--- src/rtl/mul6_share_arb.sv ---
// mul6_share_arb: round-robin arbiter sharing one 6x6 unsigned multiplier between two requesters.
// Define MUL6_SHARE_ARB_ACC_EN to give each requester its own accumulator (shared MAC).
module mul6_share_arb #(
    parameter int ACC_W = 16
) (
    input  logic             clk,
    input  logic             rst,
    input  logic             req0_valid,
    output logic             req0_ready,
    input  logic [5:0]       req0_a,
    input  logic [5:0]       req0_b,
    input  logic             req0_acc,
    input  logic             req1_valid,
    output logic             req1_ready,
    input  logic [5:0]       req1_a,
    input  logic [5:0]       req1_b,
    input  logic             req1_acc,
    output logic             resp_valid,
    input  logic             resp_ready,
    output logic [ACC_W-1:0] resp_data,
    output logic             resp_id,
    output logic             busy
);

    typedef enum logic [1:0] {IDLE, MUL, RESP} state_t;

    state_t           state, state_nx;
    logic             last_id;
    logic             grant_id;
    logic             accept;
    logic             id_q;
    logic [5:0]       a_q, b_q;
    logic [5:0]       sel_a, sel_b;
    logic [11:0]      product;
    logic [ACC_W-1:0] result_q, result_nx;

    // On contention the requester that did not win last time is granted.
    always_comb begin
        grant_id   = (req0_valid && req1_valid) ? ~last_id : ~req0_valid;
        req0_ready = 1'b0;
        req1_ready = 1'b0;
        if (state == IDLE && !rst) begin
            req0_ready = req0_valid && !grant_id;
            req1_ready = req1_valid && grant_id;
        end
        accept   = req0_ready || req1_ready;
        sel_a    = grant_id ? req1_a : req0_a;
        sel_b    = grant_id ? req1_b : req0_b;
        state_nx = state;
        case (state)
            IDLE:    if (accept) state_nx = MUL;
            MUL:     state_nx = RESP;
            RESP:    if (resp_ready) state_nx = IDLE;
            default: state_nx = IDLE;
        endcase
    end

    assign product = 12'(a_q) * 12'(b_q);

    always_ff @(posedge clk) begin
        if (rst) begin
            state    <= IDLE;
            last_id  <= 1'b1;
            id_q     <= 1'b0;
            a_q      <= '0;
            b_q      <= '0;
            result_q <= '0;
        end else begin
            state <= state_nx;
            if (accept) begin
                a_q     <= sel_a;
                b_q     <= sel_b;
                id_q    <= grant_id;
                last_id <= grant_id;
            end
            if (state == MUL) result_q <= result_nx;
        end
    end

`ifdef MUL6_SHARE_ARB_ACC_EN
    logic             acc_q;
    logic [ACC_W-1:0] acc_reg [2];

    always_comb begin
        result_nx = ACC_W'(product);
        if (acc_q) result_nx = acc_reg[id_q] + ACC_W'(product);
    end

    // The accumulator only commits once the consumer has taken the result.
    always_ff @(posedge clk) begin
        if (rst) begin
            acc_q      <= 1'b0;
            acc_reg[0] <= '0;
            acc_reg[1] <= '0;
        end else begin
            if (accept) acc_q <= grant_id ? req1_acc : req0_acc;
            if (state == RESP && resp_ready) acc_reg[id_q] <= result_q;
        end
    end
`else
    logic unused_acc;
    assign unused_acc = req0_acc ^ req1_acc;
    assign result_nx  = ACC_W'(product);
`endif

    assign resp_valid = (state == RESP);
    assign busy       = (state != IDLE);
    assign resp_data  = result_q;
    assign resp_id    = id_q;

endmodule

--- config.mk ---
export PLATFORM = asap7
export DESIGN_NAME = mul6_share_arb
export DESIGN_NICKNAME = d
export VERILOG_FILES = /design/src/rtl/mul6_share_arb.sv
export SDC_FILE = /design/constraint.sdc
export NUM_CORES = 1
export LEC_CHECK = 0
export ABC_CLOCK_PERIOD_IN_PS = 470
export BUFFER_PORTS_ARGS = -buffer_cell BUFx4_ASAP7_75t_R
export CORE_UTILIZATION = 50
export CORNER = BC
export CTS_CLUSTER_DIAMETER = 10
export DETAILED_ROUTE_END_ITERATION = 10
export GPL_TIMING_DRIVEN = 0
export PLACE_DENSITY = 0.74
export SETUP_SLACK_MARGIN = 10.0
export SYNTH_ARGS = -nofsm -noshare
export SYNTH_HDL_FRONTEND = slang
export SYNTH_SLANG_ARGS = --single-unit
--- constraint.sdc ---
# times in ps, capacitances in fF
create_clock -name clk -period 470 [get_ports clk]
set_input_delay 47 -clock clk [delete_from_list [all_inputs] [get_ports clk]]
set_output_delay 47 -clock clk [all_outputs]
set_load 5 [all_outputs]
--- asap7_excerpts/config.mk ---
# Some lines of asap7/config.mk
# The design's config.mk overrides what is set with ?=.
export DONT_USE_CELLS          = *x1p*_ASAP7* *xp*_ASAP7*
export DONT_USE_CELLS          += SDF* ICG*
export IO_PLACER_H             ?= M4
export IO_PLACER_V             ?= M5
export PLACE_DENSITY ?= 0.60
export MIN_ROUTING_LAYER       ?= M2
export MIN_CLK_ROUTING_LAYER   ?= M4
export MAX_ROUTING_LAYER       ?= M7
--- asap7_excerpts/tech.lef ---
# Some lines of asap7/lef/asap7_tech_1x_201209.lef
LAYER M2
  TYPE ROUTING ;
  DIRECTION HORIZONTAL ;
  WIDTH 0.018 ;
  PITCH 0.045 0.036 ;
END M2
LAYER M3
  TYPE ROUTING ;
  DIRECTION VERTICAL ;
  PITCH 0.036 ;
  WIDTH 0.018 ;
END M3
LAYER M4
  TYPE ROUTING ;
  DIRECTION HORIZONTAL ;
  PITCH 0.048 ;
  WIDTH 0.024 ;
END M4
LAYER M5
  TYPE ROUTING ;
  DIRECTION VERTICAL ;
  PITCH 0.048 ;
  WIDTH 0.024 ;
END M5
LAYER M6
  TYPE ROUTING ;
  DIRECTION HORIZONTAL ;
  PITCH 0.064 ;
  WIDTH 0.032 ;
END M6
LAYER M7
  TYPE ROUTING ;
  DIRECTION VERTICAL ;
  PITCH 0.064 ;
  WIDTH 0.032 ;
  TYPE ROUTING ;
  DIRECTION VERTICAL ;
END M7
# Some lines of asap7/lef/asap7sc7p5t_28_R_1x_220121a.lef
SITE asap7sc7p5t
  CLASS CORE ;
  SIZE 0.054 BY 0.270 ;
END asap7sc7p5t
--- asap7_excerpts/setRC.tcl ---
# Some lines of asap7/setRC.tcl
# Resistance in kohm and capacitance in fF, per um of wire. Final timing uses extracted values instead.
set_layer_rc -layer M2 -resistance 4.62311E-02 -capacitance 1.84542E-01
set_layer_rc -layer M3 -resistance 3.63251E-02 -capacitance 1.53955E-01
set_layer_rc -layer M4 -resistance 2.03083E-02 -capacitance 1.89434E-01
set_layer_rc -layer M5 -resistance 1.93005E-02 -capacitance 1.71593E-01
set_layer_rc -layer M6 -resistance 1.18619E-02 -capacitance 1.76146E-01
set_layer_rc -layer M7 -resistance 1.25311E-02 -capacitance 1.47030E-01
set_wire_rc -signal -resistance 3.23151E-02 -capacitance 1.73323E-01
set_wire_rc -clock -resistance 5.13971E-02 -capacitance 1.44549E-01
--- asap7_excerpts/cells.lib ---
/* Parts of the Liberty data used for synthesis and timing (excerpt, values as in the source). It
   holds, for a selection of cell families, the type with the most total area after synthesis (run
   1). Some cells of the worst setup path after layout (run 1) are included. Delay tables are given
   for some arcs of that path, cut to the rows and columns near its slews and loads. Where several
   tables fit an arc's edges, the slowest sets its delay; tables that set no delay on this path are
   left out. The other tables are samples, cut to their first index points. Units and nominal
   conditions, the same in each file, are given once. Everything else is left out. */
/* asap7/lib/NLDM/asap7sc7p5t_AO_RVT_FF_nldm_211120.lib.gz */
library (asap7sc7p5t_AO_RVT_FF_nldm_211120) {
  delay_model : table_lookup;
  capacitive_load_unit (1,ff);
  leakage_power_unit : "1pW";
  time_unit : "1ps";
  voltage_unit : "1V";
  input_threshold_pct_fall : 50;
  input_threshold_pct_rise : 50;
  nom_temperature : 0;
  nom_voltage : 0.77;
  output_threshold_pct_fall : 50;
  output_threshold_pct_rise : 50;
  slew_lower_threshold_pct_fall : 10;
  slew_lower_threshold_pct_rise : 10;
  slew_upper_threshold_pct_fall : 90;
  slew_upper_threshold_pct_rise : 90;
  operating_conditions (PVT_0P77V_0C) {
    process : 1;
    temperature : 0;
    voltage : 0.77;
  }
  lu_table_template (delay_template_7x7_x1) {
    variable_1 : input_net_transition;
    variable_2 : total_output_net_capacitance;
  }
  cell (AO21x1_ASAP7_75t_R) {
    area : 0.08748;
    pin (Y) {
      direction : output;
      function : "(A1 * A2) + (B)";
      timing () {
        related_pin : "A1";
        timing_sense : positive_unate;
        timing_type : combinational;
        cell_rise (delay_template_7x7_x1) {
          index_1 ("5, 10, 20");
          index_2 ("0.72, 1.44, 2.88, 5.76");
          values ( \
            "12.3055, 14.5756, 18.6417, 26.3407", \
            "13.1817, 15.4555, 19.5162, 27.1924", \
            "14.6324, 16.9478, 21.0517, 28.7675" \
          );
        }
      }
    }
    pin (A1) {
      direction : input;
      capacitance : 0.620008;
    }
    pin (A2) {
      direction : input;
      capacitance : 0.634173;
    }
    pin (B) {
      direction : input;
      capacitance : 0.634463;
    }
  }
}
/* asap7/lib/NLDM/asap7sc7p5t_OA_RVT_FF_nldm_211120.lib.gz */
library (asap7sc7p5t_OA_RVT_FF_nldm_211120) {
  cell (OA211x2_ASAP7_75t_R) {
    area : 0.11664;
    leakage_power () {
      value : 109.87;
    }
    pin (Y) {
      direction : output;
      function : "(A1 * B * C) + (A2 * B * C)";
    }
    pin (A1) {
      direction : input;
      capacitance : 0.541166;
    }
    pin (A2) {
      direction : input;
      capacitance : 0.570419;
    }
    pin (B) {
      direction : input;
      capacitance : 0.437017;
    }
    pin (C) {
      direction : input;
      capacitance : 0.447261;
    }
  }
}
/* asap7/lib/NLDM/asap7sc7p5t_SIMPLE_RVT_FF_nldm_211120.lib.gz */
library (asap7sc7p5t_SIMPLE_RVT_FF_nldm_250407) {
  lu_table_template (delay_template_7x7) {
    variable_1 : input_net_transition;
    variable_2 : total_output_net_capacitance;
  }
  cell (AND3x1_ASAP7_75t_R) {
    area : 0.08748;
    pin (Y) {
      direction : output;
      function : "(A * B * C)";
      timing () {
        related_pin : "B";
        timing_sense : positive_unate;
        timing_type : combinational;
        cell_rise (delay_template_7x7) {
          index_1 ("10, 20, 40");
          index_2 ("0.72, 1.44, 2.88");
          values ( \
            "17.7186, 20.3156, 24.7689", \
            "19.5793, 22.1907, 26.653", \
            "22.2795, 24.9614, 29.5257" \
          );
        }
      }
    }
    pin (A) {
      direction : input;
      capacitance : 0.653322;
    }
    pin (B) {
      direction : input;
      capacitance : 0.612447;
    }
    pin (C) {
      direction : input;
      capacitance : 0.645417;
    }
  }
  cell (FAx1_ASAP7_75t_R) {
    area : 0.20412;
    cell_leakage_power : 145.43;
    leakage_power () {
      value : 145.43;
    }
    pin (CON) {
      direction : output;
      function : "(!A * !B) + (!A * !CI) + (!B * !CI)";
    }
    pin (SN) {
      direction : output;
      function : "(A * B * !CI) + (A * !B * CI) + (!A * B * CI) + (!A * !B * !CI)";
    }
    pin (A) {
      direction : input;
      capacitance : 2.04328;
    }
    pin (B) {
      direction : input;
      capacitance : 2.24198;
    }
    pin (CI) {
      direction : input;
      capacitance : 1.65129;
    }
  }
  cell (MAJx2_ASAP7_75t_R) {
    area : 0.13122;
    pin (Y) {
      direction : output;
      function : "(A * B) + (A * C) + (B * C)";
      timing () {
        related_pin : "B";
        timing_sense : positive_unate;
        timing_type : combinational;
        when : "(!A * C)";
        cell_rise (delay_template_7x7) {
          index_1 ("40, 80, 160");
          index_2 ("1.44, 2.88, 5.76");
          values ( \
            "26.9284, 29.5589, 34.0505", \
            "32.6489, 35.3141, 39.7892", \
            "40.0747, 42.9551, 47.5503" \
          );
        }
      }
    }
    pin (A) {
      direction : input;
      capacitance : 0.660089;
    }
    pin (B) {
      direction : input;
      capacitance : 1.2507;
    }
    pin (C) {
      direction : input;
      capacitance : 1.07706;
    }
  }
  cell (NOR2x1_ASAP7_75t_R) {
    area : 0.08748;
    cell_leakage_power : 45.8729;
    leakage_power () {
      value : 45.8729;
    }
    pin (Y) {
      direction : output;
      function : "(!A * !B)";
      timing () {
        related_pin : "A";
        timing_sense : negative_unate;
        timing_type : combinational;
        cell_fall (delay_template_7x7) {
          index_1 ("20, 40, 80");
          index_2 ("1.44, 2.88");
          values ( \
            "13.0528, 16.8839", \
            "16.8677, 21.8466", \
            "21.9238, 28.4973" \
          );
        }
      }
    }
    pin (A) {
      direction : input;
      capacitance : 1.08944;
    }
    pin (B) {
      direction : input;
      capacitance : 1.10419;
    }
  }
  cell (XOR2x2_ASAP7_75t_R) {
    area : 0.16038;
    pin (Y) {
      direction : output;
      function : "(A * !B) + (!A * B)";
      timing () {
        related_pin : "A";
        timing_sense : non_unate;
        timing_type : combinational;
        cell_rise (delay_template_7x7) {
          index_1 ("40, 80");
          index_2 ("1.44, 2.88");
          values ( \
            "31.3886, 34.001", \
            "37.0121, 39.6316" \
          );
        }
      }
    }
    pin (A) {
      direction : input;
      capacitance : 0.995826;
    }
    pin (B) {
      direction : input;
      capacitance : 1.08174;
    }
  }
}
/* asap7/lib/NLDM/asap7sc7p5t_SEQ_RVT_FF_nldm_220123.lib */
library (asap7sc7p5t_SEQ_RVT_FF_nldm_220123) {
  power_lut_template (passive_power_template_7x1) {
    variable_1 : input_transition_time;
  }
  cell (DFFHQNx1_ASAP7_75t_R) {
    area : 0.2916;
    leakage_power () {
      value : 150.698;
    }
    pin (QN) {
      direction : output;
      function : "IQN";
    }
    pin (CLK) {
      direction : input;
      capacitance : 0.52201;
      internal_power () {
        when : "(!D * !QN)";
        fall_power (passive_power_template_7x1) {
          index_1 ("5, 10, 20");
          values ( \
            "0.729938, 0.724046, 0.718802" \
          );
        }
      }
    }
    pin (D) {
      direction : input;
      capacitance : 0.62135;
    }
    ff (IQN,IQNN) {
      clocked_on : "CLK";
      next_state : "!D";
    }
  }
}
# Yosys cells after proc, flatten, opt, wreduce, memory -nomap -nowiden
# Index checks and enable logic that the tools add are counted.
# totals
ff_bits,28
latch_bits,0
ram_bits,0
mem_bits_ro,0
output_inout_bits,21
wordCells,31
n_memories,0
# op_classes
add_sub_neg,0
n_mul,1
div,0
order_cmp,0
eq_ne,4
n_shift,0
muxes,8
n_bitwise,2
n_reduce_logical,10
# ops
op,count
$mul 6x6->12,1
$mux 6,2
$pmux 2 s3,1
$logic_and 1x1->1,4
$mux 2,2
$mux 1,3
$eq 2x1->1 const B,1
$eq 2x2->1 const B,1
$logic_not 1->1,2
$logic_not 2->1,1
$ne 2x1->1 const B,1
$ne 2x2->1 const B,1
$not 1->1,2
$reduce_and 2->1,1
$reduce_bool 2->1,1
$logic_or 1x1->1,1

# Depth between registers and ports, before layout
# Gate-level depths: netlist (run 1).
# logic_depth
word_depth,8
depth_mapped,18
depth_no_buf,17

# Worst setup path before layout (run 1)
# OpenSTA, ideal clock, no wires.
# synth_timing
kind,register to register
start,reg b_q[0]
end,"reg result_q[10], in the netlist resp_data[10]"
setup_time_ps,9.3
arrival_time_ps,393.3
required_time_ps,460.7
slack_ps,67.4
path_stages_with_launch,17
n_path_buf,1
path_cell_list,DFFHQNx1 -> BUFx2 -> NOR2x1 -> FAx1 -> XOR2x2 -> FAx1 -> INVx1 -> FAx1 -> INVx1 -> FAx1 -> MAJx2 -> MAJx2 -> OR2x2 -> AO21x1 -> AO21x1 -> AND3x1 -> AO221x2
# synth_between
elab_chain_cells,1
# synth_lines
element,line_no,rtl
from (decl),32,"logic [5:0] a_q, b_q;"
from (signal assigned),72,b_q <= sel_b;
$mul 6x6->12,58,assign product = 12'(a_q) * 12'(b_q);
to (signal assigned),76,if (state == MUL) result_q <= result_nx;
to (decl),35,"logic [ACC_W-1:0] result_q, result_nx;"
# No other way between the ends.
# A chain may end at the register's enable or synchronous reset.

# Worst setup path in the final report (run 1)
# Ends and elaborated chain as after synthesis.

# Cells and area after synthesis (run 1), for the excerpt's cell types
# synth_cells_by_type
lib_cell,count,area_um2
DFFHQNx1,28,8.165
NOR2x1,33,2.887
FAx1,14,2.858
OA211x2,22,2.566
AO21x1,25,2.187
MAJx2,12,1.575
XOR2x2,7,1.123
AND3x1,4,0.350
types not in the excerpt (22),155,13.909
total,300,35.619

# Worst setup path after layout (run 1), arc by arc
# With extracted wires. A load is pins plus wire; the timer also models wire resistance, so a delay can differ from the table's value at that load.
# layout_path_start
kind,register to register
launch_clk_at_ps,38.3
# layout_arcs
lib_cell,pins,edges,wire_delay_in_ps,in_slew_ps,fanout,output_load_fF,arc_delay_ps,out_arrival_ps
DFFHQNx1,CLK->QN,rise->rise,0.0,36.2,1,0.70,40.8,79.1
BUFx2,A->Y,rise->rise,0.1,12.2,9,9.89,25.8,105.0
NOR2x1,A->Y,rise->fall,1.8,34.9,1,2.55,19.4,126.1
FAx1,B->SN,fall->fall,0.3,22.7,2,2.26,50.4,176.8
XOR2x2,A->Y,fall->rise,0.1,48.5,1,2.31,34.1,211.1
FAx1,B->CON,rise->fall,0.2,12.2,2,1.86,19.0,230.2
FAx1,CON->SN,fall->rise,0.0,27.4,1,0.72,14.2,244.4
INVx1,A->Y,rise->fall,0.1,25.1,1,2.39,13.8,258.3
FAx1,B->CON,fall->rise,0.3,18.0,2,2.07,25.9,284.4
INVx1,A->Y,rise->fall,0.1,38.6,1,1.70,13.8,298.2
FAx1,CI->CON,fall->rise,0.1,17.4,2,2.53,26.8,325.1
MAJx2,B->Y,rise->rise,0.2,44.0,1,1.24,27.1,352.5
MAJx2,C->Y,rise->rise,0.1,9.6,4,3.79,22.0,374.6
OR2x2,B->Y,rise->rise,0.3,17.6,1,0.70,15.9,390.8
AO21x1,A1->Y,rise->rise,0.1,7.8,1,0.68,12.7,403.5
AO21x1,A1->Y,rise->rise,0.0,8.1,2,1.88,16.3,419.9
AND3x1,B->Y,rise->rise,0.1,14.5,1,0.61,18.2,438.2
AO221x2,C->Y,rise->rise,0.0,8.4,1,0.67,15.5,453.8
# layout_capture
arrival_time_ps,453.8
required_time_ps,503.1
slack_ps,49.3

==> impl_metrics.env, run 1 <==
export IMPL_cp_end_kind="flop"
export IMPL_cts_setup_buffers=0
export IMPL_synthTopCellsByArea="DFFHQNx1, NOR2x1, FAx1"
export IMPL_final_seq_area_sq_um=8.16
export IMPL_finalSetupTns_ps=0
export IMPL_vdd_ir_drop_max_mv=1.63
export IMPL_areaGrowthSynthToFinish_pct=18.8
export IMPL_max_slew_margin_pct=74.0
export IMPL_drtIter0Drc=90
export IMPL_multi_input_area_sq_um=23.6
export IMPL_initial_core_util_pct=52.5
export IMPL_cp_max_fo=9
export IMPL_clock_root_buffer="BUFx2"
export IMPL_crit_type="flop to flop"
export IMPL_ys_flop_type="DFFHQNx1"
export IMPL_grt_pass1_wl_microns=1020
export IMPL_fillCellCount=399
export IMPL_die_area_sq_um=109
export IMPL_place_congestion=0.511
export IMPL_hold_path_class="input pin to flop"
export IMPL_synth_async_reset_ratio_pct=0
export IMPL_postCtsHoldBufs=0
export IMPL_cts_sinks=28
export IMPL_synth_avg_cell_area_sq_um=0.119
export IMPL_worstPathCellList="BUFx2 -> NOR2x1 -> FAx1 -> XOR2x2 -> FAx1 -> INVx1 -> FAx1 -> INVx1 -> FAx1 -> MAJx2 -> MAJx2 -> OR2x2 -> AO21x1 -> AO21x1 -> AND3x1 -> AO221x2"
export IMPL_cts_tree="done"
export IMPL_finalHoldViolations=0
export IMPL_grt_max_degree=16
export IMPL_grt_usage_pct=6.89
export IMPL_final_util_pct=62.4
export IMPL_antenna_cells=0
export IMPL_crit_path_max_incr_delay_ps=50
export IMPL_synth_top_cell_area_share_pct=22.9
export IMPL_worst_pin_slew_ps=83.3
export IMPL_cp_start_kind="flop"
export IMPL_worstPathRequired_ps=503
export IMPL_wirelength_microns=579
export IMPL_drive_above_1_share_pct=45.9
export IMPL_power_leakage_nw=29.1
export IMPL_ys_top_cells_by_count="INVx1, NOR2x1, DFFHQNx1"
export IMPL_grt_pass1_vias=2403
export IMPL_nets=397
export IMPL_drc=0
export IMPL_rows=30
export IMPL_insertion_delay_ps=39
export IMPL_netlist_instances=300
export IMPL_cap_violations=0
export IMPL_crit_slowest_cell="FAx1"
export IMPL_yosysMostFrequentCell="INVx1"
export IMPL_finalSetupViolCount=0
export IMPL_dp_hpwl_microns=492
export IMPL_route_vias_total=2432
export IMPL_grt_setup_unrepaired="false"
export IMPL_slew_violations=0
export IMPL_io_pins=52
export IMPL_power_density_nw_per_um2=6220
export IMPL_max_freq_mhz=2380
export IMPL_ctsResizeCount=0
export IMPL_path_clk_slew_ps=36
export IMPL_synth_cell_type_count=30
export IMPL_yosysSeqAreaShare_pct=22.9
export IMPL_drt_pre_antenna_iters=3
export IMPL_clockBufferDepth=2
export IMPL_synth_seq_cells=28
export IMPL_worstPathArrival_ps=454
export IMPL_io_buffer_count=44
export IMPL_timing_critical_path_mode_cell="FAx1"
export IMPL_vias_per_cell=5.92
export IMPL_fin_crit_ps=421
export IMPL_die_w_microns=10.4
export IMPL_htreeDepth=1
export IMPL_die_h_microns=10.4
export IMPL_syn_area_sq_um=35.6
export IMPL_cts_buffers=3
export IMPL_ys_warn_count=1
export IMPL_grt_overflow=0
export IMPL_status="complete, no violations"
export IMPL_antenna_violating_nets_post_route=0
export IMPL_period_share_pct=89.5
export IMPL_clock_skew_ps=3.65
export IMPL_routedWlPerCell_microns=1.41
export IMPL_core_sq_um=67.8
export IMPL_yosys_area_top_type="DFFHQNx1"
per-layer routing:
metal  vias up  routed length, microns  GRT usage (%)
M6           0                       0              0
M3         107                     281           14.1
M7           -                       0              0
M1        1011                       -              -
M2        1288                     226           15.0
M4          26                      50           2.17
M5           0                      21           2.21
power breakdown:
group / leakage [nW] / switching, mW / internal, mW
combinational: 24.3 / 0.0599 / 0.0562
sequential: 4.52 / 0.00357 / 0.102
clock: 0.217 / 0.0280 / 0.0139
cell usage in the layout, fill, tap and decap left out, drive strengths merged, types with 2 or more instances in the layout:
cell type   n
AND2       21
AND3        4
AO21       25
AO221       2
AO32        2
AOI21       3
BUF        73
DFFHQN     28
FA         14
INV        38
MAJ        12
NAND2      21
NOR2       35
OA21        4
OA211      22
OR2         8
OR3         6
TIELO       4
XNOR2      18
XOR2        7
cell families (layout without fill, tap and decap cells):
| logic type | after synthesis | count (layout) | share of synthesized area [%] |
|---|---|---|---|
| compound gates | 61 | 61 | 18.2 |
| xor+xnor | 25 | 25 | 11.5 |
| fa+ha+maj | 26 | 26 | 12.4 |
| buf+inv | 63 | 111 | 10.7 |
| flops | 28 | 28 | 22.9 |
| other cells | 1 | 4 | 0.123 |
| simple gates | 96 | 96 | 24.1 |
critical path: cells and delay by family (launching register included):
kind / cells / cell delay [ps]
AOI/OAI and AO/OA: 3 / 45
adders and majority gates: 6 / 185
xor gates and xnor gates: 1 / 34
DFF: 1 / 41
buffers and inverters: 3 / 53
and+or+nand+nor: 3 / 53
sequential cells by signal, indices dropped and copies added, names as in the netlist:
signal / flops
b_q: 6
last_id: 1
resp_id: 1
state: 2
a_q: 6
resp_data: 12
per-stage QoR:
step	hold slack (ps)	std cells	setup WS, ps	instance area [sq um]	total power, mW
floorplan	39.0	303	67.4	35.8	0.202
global placement	40.2	407	50.7	42.0	0.224
global route	19.4	411	30.3	42.3	0.272
detailed placement	40.5	407	46.1	42.0	0.225
finish	19.7	411	49.3	42.3	0.263
CTS	19.9	411	49.0	42.3	0.265
cell type report:
cell class,count,area share (%)
repair buffers,44,10.6
tie cells,4,0.413
clock buffers,4,0.792
inverters,38,3.93
multi-input cells,208,55.8
flip-flops and latches,28,19.3
plain buffers,25,5.06
well taps,60,4.13
worst paths after layout:
check | startpoint | end | slack [ps] | cells past startpoint
setup / recovery | b_q[0] | resp_data[10] | 49 | 16
hold / removal | rst | resp_data[11] | 20 | 2
setup reg to reg | b_q[0] | resp_data[10] | 49 | 16
hold reg to reg | resp_data[11] | resp_data[11] | 43 | 1
(Power assumes the default switching activity.)
==> inputs of run 2 (changes only) <==
--- a/config.mk
+++ b/config.mk
@@ -7,6 +7,7 @@
 export LEC_CHECK = 0
 export ABC_CLOCK_PERIOD_IN_PS = 470
 export BUFFER_PORTS_ARGS = -buffer_cell BUFx4_ASAP7_75t_R
+export CORE_ASPECT_RATIO = 0.9
 export CORE_UTILIZATION = 50
 export CORNER = BC
 export CTS_CLUSTER_DIAMETER = 10
==> impl_metrics.env, run 2 (same netlist as run 1, synthesis figures left out) <==
export IMPL_status="complete, no violations"
export IMPL_fin_cells=409
export IMPL_power_density_nw_per_um2=6210
export IMPL_worstPathArrival_ps=455
export IMPL_io_buffer_count=44
export IMPL_finalHoldViolations=0
export IMPL_cts_buffers=3
export IMPL_areaGrowthSynthToFinish_pct=18.5
export IMPL_worstHoldStart="rst"
export IMPL_finalPower_uw=262
export IMPL_wirelength_microns=572
export IMPL_vias_per_cell=5.98
export IMPL_drive_above_1_share_pct=45.9
export IMPL_drtIter0Drc=73
export IMPL_rows=29
export IMPL_drc=0
export IMPL_clock_skew_ps=6.39
export IMPL_cts_sinks=28
export IMPL_layout_common_cells="BUFx4, INVx1, NOR2x1, DFFHQNx1, AO21x1"
export IMPL_clock_root_buffer="BUFx2"
export IMPL_max_slew_margin_pct=74.2
export IMPL_dp_cells=405
export IMPL_fin_area_sq_um=42.2
export IMPL_max_freq_mhz=2380
export IMPL_finalSetupTns_ps=0
export IMPL_largest_register_ffs=12
export IMPL_grt_pass1_wl_microns=1020
export IMPL_initial_core_util_pct=51.4
export IMPL_final_seq_area_sq_um=8.16
export IMPL_whs_ps=17.1
export IMPL_nets=397
export IMPL_ctsResizeCount=0
export IMPL_postCtsHoldBufs=0
export IMPL_cp_startpoint="b_q[0]"
export IMPL_cts_tree="done"
export IMPL_clockBufferDepth=2
export IMPL_cp_end_kind="flop"
export IMPL_drt_pre_antenna_iters=4
export IMPL_fin_crit_ps=419
export IMPL_antenna_violating_nets_post_route=0
export IMPL_path_clk_slew_ps=42
export IMPL_cap_violations=0
export IMPL_htreeDepth=1
export IMPL_die_w_microns=10.9
export IMPL_cp_max_fo=9
export IMPL_io_pins=52
export IMPL_worstHoldPathCells=2
export IMPL_worst_pin_slew_ps=82.7
export IMPL_die_h_microns=10.0
export IMPL_cts_setup_buffers=0
export IMPL_cp_start_kind="flop"
export IMPL_grt_overflow=0
export IMPL_route_vias_total=2446
export IMPL_dp_hpwl_microns=484
export IMPL_r2r_cells=16
export IMPL_multi_input_area_sq_um=23.6
export IMPL_final_common_cell="BUFx4"
export IMPL_antenna_cells=0
export IMPL_period_share_pct=89.2
export IMPL_grt_max_degree=17
export IMPL_crit_type="flop to flop"
export IMPL_power_leakage_nw=29.0
export IMPL_grt_setup_unrepaired="false"
export IMPL_slew_violations=0
export IMPL_grt_usage_pct=6.99
export IMPL_placed_area_sq_um=41.9
export IMPL_die_area_sq_um=109
export IMPL_core_sq_um=69.3
export IMPL_hold_path_class="input pin to flop"
export IMPL_finalSetupViolCount=0
export IMPL_vdd_ir_drop_max_mv=1.68
export IMPL_grt_pass1_vias=2303
export IMPL_insertion_delay_ps=42
export IMPL_fillCellCount=397
export IMPL_routedWlPerCell_microns=1.40
export IMPL_place_congestion=0.521
export IMPL_r2r_start="b_q[0]"
export IMPL_worstPathRequired_ps=505
-- run 2: worst max-delay path, cell delays in order (launching register included) --
cell	delay [ps]
DFFHQNx1	41
BUFx2	26
NOR2x1	19
FAx1	50
XOR2x2	34
FAx1	33
INVx1	14
FAx1	26
INVx1	14
FAx1	26
MAJx2	27
MAJx2	22
OR2x2	16
AO21x1	13
AO21x1	16
AND3x1	18
AO221x2	15
-- run 2: final cells by class --
cell class | instances | area share [%]
inverter | 38 | 3.94
tap | 58 | 4.01
buffer | 25 | 5.08
timing repair buffer | 44 | 10.6
clock inverter | 1 | 0.173
sequential | 28 | 19.3
clock buffer | 3 | 0.518
multi-input combinational | 208 | 55.9
tie | 4 | 0.414
-- run 2: worst paths after layout --
| path | slack (ps) | end |
|---|---|---|
| max | 51 | resp_data[10] |
| min reg2reg | 43 | resp_data[11] |
| min | 17 | state[1] |
| max reg2reg | 51 | resp_data[10] |
-- run 2: power by group --
part           internal [mW]  total (mW)  switching, mW
Combinational         0.0562       0.116         0.0597
Sequential             0.102       0.105        0.00359
Clock                 0.0102      0.0408         0.0306
Total                  0.168       0.262         0.0939
-- run 2: layer usage --
metal	wire, microns	global-route usage (%)	vias to the layer above
M1	-	-	1014
M2	248	16.4	1301
M3	261	13.6	105
M4	41	1.79	26
M5	21	2.11	0
M6	0	0	0
M7	0	0	-
-- run 2: stage by stage --
stage	setup slack, ps	util (%)
2_1_floorplan	67.4	-
3_3_place_gp	51.3	60.5
3_5_place_dp	48.5	60.5
4_1_cts	51.1	60.9
5_1_grt	31.9	60.9
6_report	50.7	60.9
==> inputs of run 3 (changes only) <==
--- a/config.mk
+++ b/config.mk
@@ -5,15 +5,17 @@
 export SDC_FILE = /design/constraint.sdc
 export NUM_CORES = 1
 export LEC_CHECK = 0
+export ABC_AREA = 1
 export ABC_CLOCK_PERIOD_IN_PS = 470
 export BUFFER_PORTS_ARGS = -buffer_cell BUFx4_ASAP7_75t_R
+export CAP_MARGIN = 20
 export CORE_ASPECT_RATIO = 0.9
 export CORE_UTILIZATION = 50
 export CORNER = BC
 export CTS_CLUSTER_DIAMETER = 10
 export DETAILED_ROUTE_END_ITERATION = 10
 export GPL_TIMING_DRIVEN = 0
-export PLACE_DENSITY = 0.74
+export PLACE_DENSITY = 0.73
 export SETUP_SLACK_MARGIN = 10.0
 export SYNTH_ARGS = -nofsm -noshare
 export SYNTH_HDL_FRONTEND = slang
==> impl_metrics.env, run 3 <==
export IMPL_status="complete, no violations"
export IMPL_timing_critical_path_mode_cell="INVx1"
export IMPL_drive_above_1_share_pct=32.0
export IMPL_cp_max_fo=7
export IMPL_worst_pin_slew_ps=75.5
export IMPL_grt_pass1_wl_microns=1090
export IMPL_synth_top_cell_area_share_pct=20.3
export IMPL_cp_end_kind="flop"
export IMPL_synthTopCellsByArea="DFFHQNx1, NOR2x1, AOI21x1"
export IMPL_synth_cell_type_count=30
export IMPL_cts_tree="done"
export IMPL_power_density_nw_per_um2=5920
export IMPL_nets=458
export IMPL_cts_buffers=3
export IMPL_final_common_cell="INVx1"
export IMPL_die_w_microns=11.4
export IMPL_fin_cells=474
export IMPL_synth_seq_cells=28
export IMPL_grt_usage_pct=6.54
export IMPL_clock_root_buffer="BUFx2"
export IMPL_die_area_sq_um=120
export IMPL_die_h_microns=10.5
export IMPL_postCtsHoldBufs=0
export IMPL_ys_flop_type="DFFHQNx1"
export IMPL_vias_per_cell=5.60
export IMPL_max_freq_mhz=2680
export IMPL_route_vias_total=2655
export IMPL_worstPathRequired_ps=502
export IMPL_finalSetupViolCount=0
export IMPL_dp_cells=470
export IMPL_io_pins=52
export IMPL_crit_path_max_incr_delay_ps=53
export IMPL_layout_common_cells="INVx1, NOR2x1, BUFx4, AOI21x1, NAND2x1"
export IMPL_max_slew_margin_pct=76.4
export IMPL_fin_crit_ps=373
export IMPL_place_congestion=0.561
export IMPL_cts_setup_buffers=0
export IMPL_antenna_violating_nets_post_route=0
export IMPL_yosys_area_top_type="DFFHQNx1"
export IMPL_finalHoldViolations=0
export IMPL_clock_skew_ps=3.66
export IMPL_path_clk_slew_ps=36
export IMPL_grt_overflow=0
export IMPL_antenna_cells=0
export IMPL_initial_core_util_pct=51.0
export IMPL_power_leakage_nw=30.4
export IMPL_yosysMostFrequentCell="INVx1"
export IMPL_ys_top_cells_by_count="INVx1, NOR2x1, AOI21x1"
export IMPL_worstPathArrival_ps=405
export IMPL_crit_slowest_cell="FAx1"
export IMPL_drt_pre_antenna_iters=3
export IMPL_drtIter0Drc=44
export IMPL_hold_path_class="input pin to flop"
export IMPL_wirelength_microns=591
export IMPL_finalSetupTns_ps=0
export IMPL_ys_warn_count=1
export IMPL_cts_sinks=28
export IMPL_r2r_cells=16
export IMPL_largest_register_ffs=12
export IMPL_netlist_instances=360
export IMPL_grt_max_degree=16
export IMPL_worstPathCellList="BUFx2 -> NOR2x1 -> FAx1 -> INVx1 -> FAx1 -> INVx1 -> FAx1 -> INVx1 -> NAND2x1 -> INVx1 -> NOR2x1 -> AOI21x1 -> OAI21x1 -> NAND2x1 -> NAND3x1 -> AOI21x1"
export IMPL_routedWlPerCell_microns=1.25
export IMPL_htreeDepth=1
export IMPL_vdd_ir_drop_max_mv=1.57
export IMPL_rows=31
export IMPL_core_sq_um=78.6
export IMPL_synth_async_reset_ratio_pct=0
export IMPL_syn_area_sq_um=40.1
export IMPL_period_share_pct=79.3
export IMPL_ctsResizeCount=0
export IMPL_drc=0
export IMPL_insertion_delay_ps=39
export IMPL_dp_hpwl_microns=536
export IMPL_areaGrowthSynthToFinish_pct=17.1
export IMPL_grt_pass1_vias=2637
export IMPL_grt_setup_unrepaired="false"
export IMPL_cp_start_kind="flop"
export IMPL_yosysSeqAreaShare_pct=20.3
export IMPL_synth_avg_cell_area_sq_um=0.111
export IMPL_cap_violations=0
export IMPL_io_buffer_count=45
export IMPL_crit_type="flop to flop"
export IMPL_slew_violations=0
export IMPL_clockBufferDepth=2
export IMPL_worstHoldPathCells=4
[run 3: changes by cell type after synthesis, sizes merged, moves of 10 or more]
cell | previous run | this run
AOI21 | 3 | 34
INV | 38 | 68
OA211 | 22 | 1
OA21 | 4 | 22
OAI21 | 1 | 19
NOR2 | 35 | 52
XNOR2 | 18 | 5
AND2 | 21 | 11
MAJ | 12 | 2
[run 3: power by group]
part | switching, mW | internal, mW | total [mW] | leakage (nW)
Combinational | 0.0711 | 0.0587 | 0.130 | 25.6
Clock | 0.0279 | 0.0139 | 0.0418 | 0.217
Sequential | 0.00374 | 0.103 | 0.107 | 4.52
Total | 0.103 | 0.176 | 0.278 | 30.4
[run 3: per-stage QoR]
stage / total power, mW / worst slack [ps] / util (%) / hold slack (ps) / cell area, sq um
floorplan: 0.216 / 111 / - / 35.1 / 40.3
global placement: 0.240 / 94.4 / 59.3 / 35.9 / 46.7
detailed placement: 0.241 / 90.4 / 59.3 / 36.2 / 46.7
CTS: 0.281 / 95.3 / 59.8 / 34.2 / 47.0
global route: 0.288 / 74.4 / 59.8 / 33.8 / 47.0
finish: 0.278 / 97.4 / 59.8 / 35.2 / 47.0
[run 3: metal layers]
layer	vias up	global-route usage (%)	part of all wire, %	wire length, microns
M7	-	0	0	0
M6	0	0	0	0
M5	0	1.53	2.4	14
M4	17	1.94	7.6	45
M3	97	13.3	48	284
M2	1373	14.9	42	247
M1	1168	-	-	-
[run 3: path summary, 6_finish.rpt]
check,startpoint,endpoint,slack (ps)
max reg2reg,b_q[3],resp_data[10],97
min reg2reg,resp_data[5],resp_data[5],37
max,b_q[3],resp_data[10],97
min,req0_b[2],b_q[2],35
[run 3: critical path: cells and delay by family (launching register included)]
family	cells	cell delay (ps)
and+or+nand+nor	5	66
DFF	1	40
buffers and inverters	5	76
adders and majority gates	3	147
AOI/OAI and AO/OA	3	34
[run 3: logic make-up after synthesis]
group | count (synthesis) | synth area share [%]
compound gates | 104 | 27.9
xor+xnor | 21 | 8.54
fa+ha+maj | 16 | 7.77
buf+inv | 92 | 12.9
flops | 28 | 20.3
other cells | 1 | 0.109
simple gates | 98 | 22.4
[run 3: layout make-up]
cell class                 instances  area [sq um]
tap                               62          1.81
sequential                        28          8.16
tie                                4         0.175
multi-input combinational        239          26.7
fill                             442          31.6
inverter                          68          2.97
timing repair buffer              45          4.59
clock buffer                       4         0.335
buffer                            24          2.22
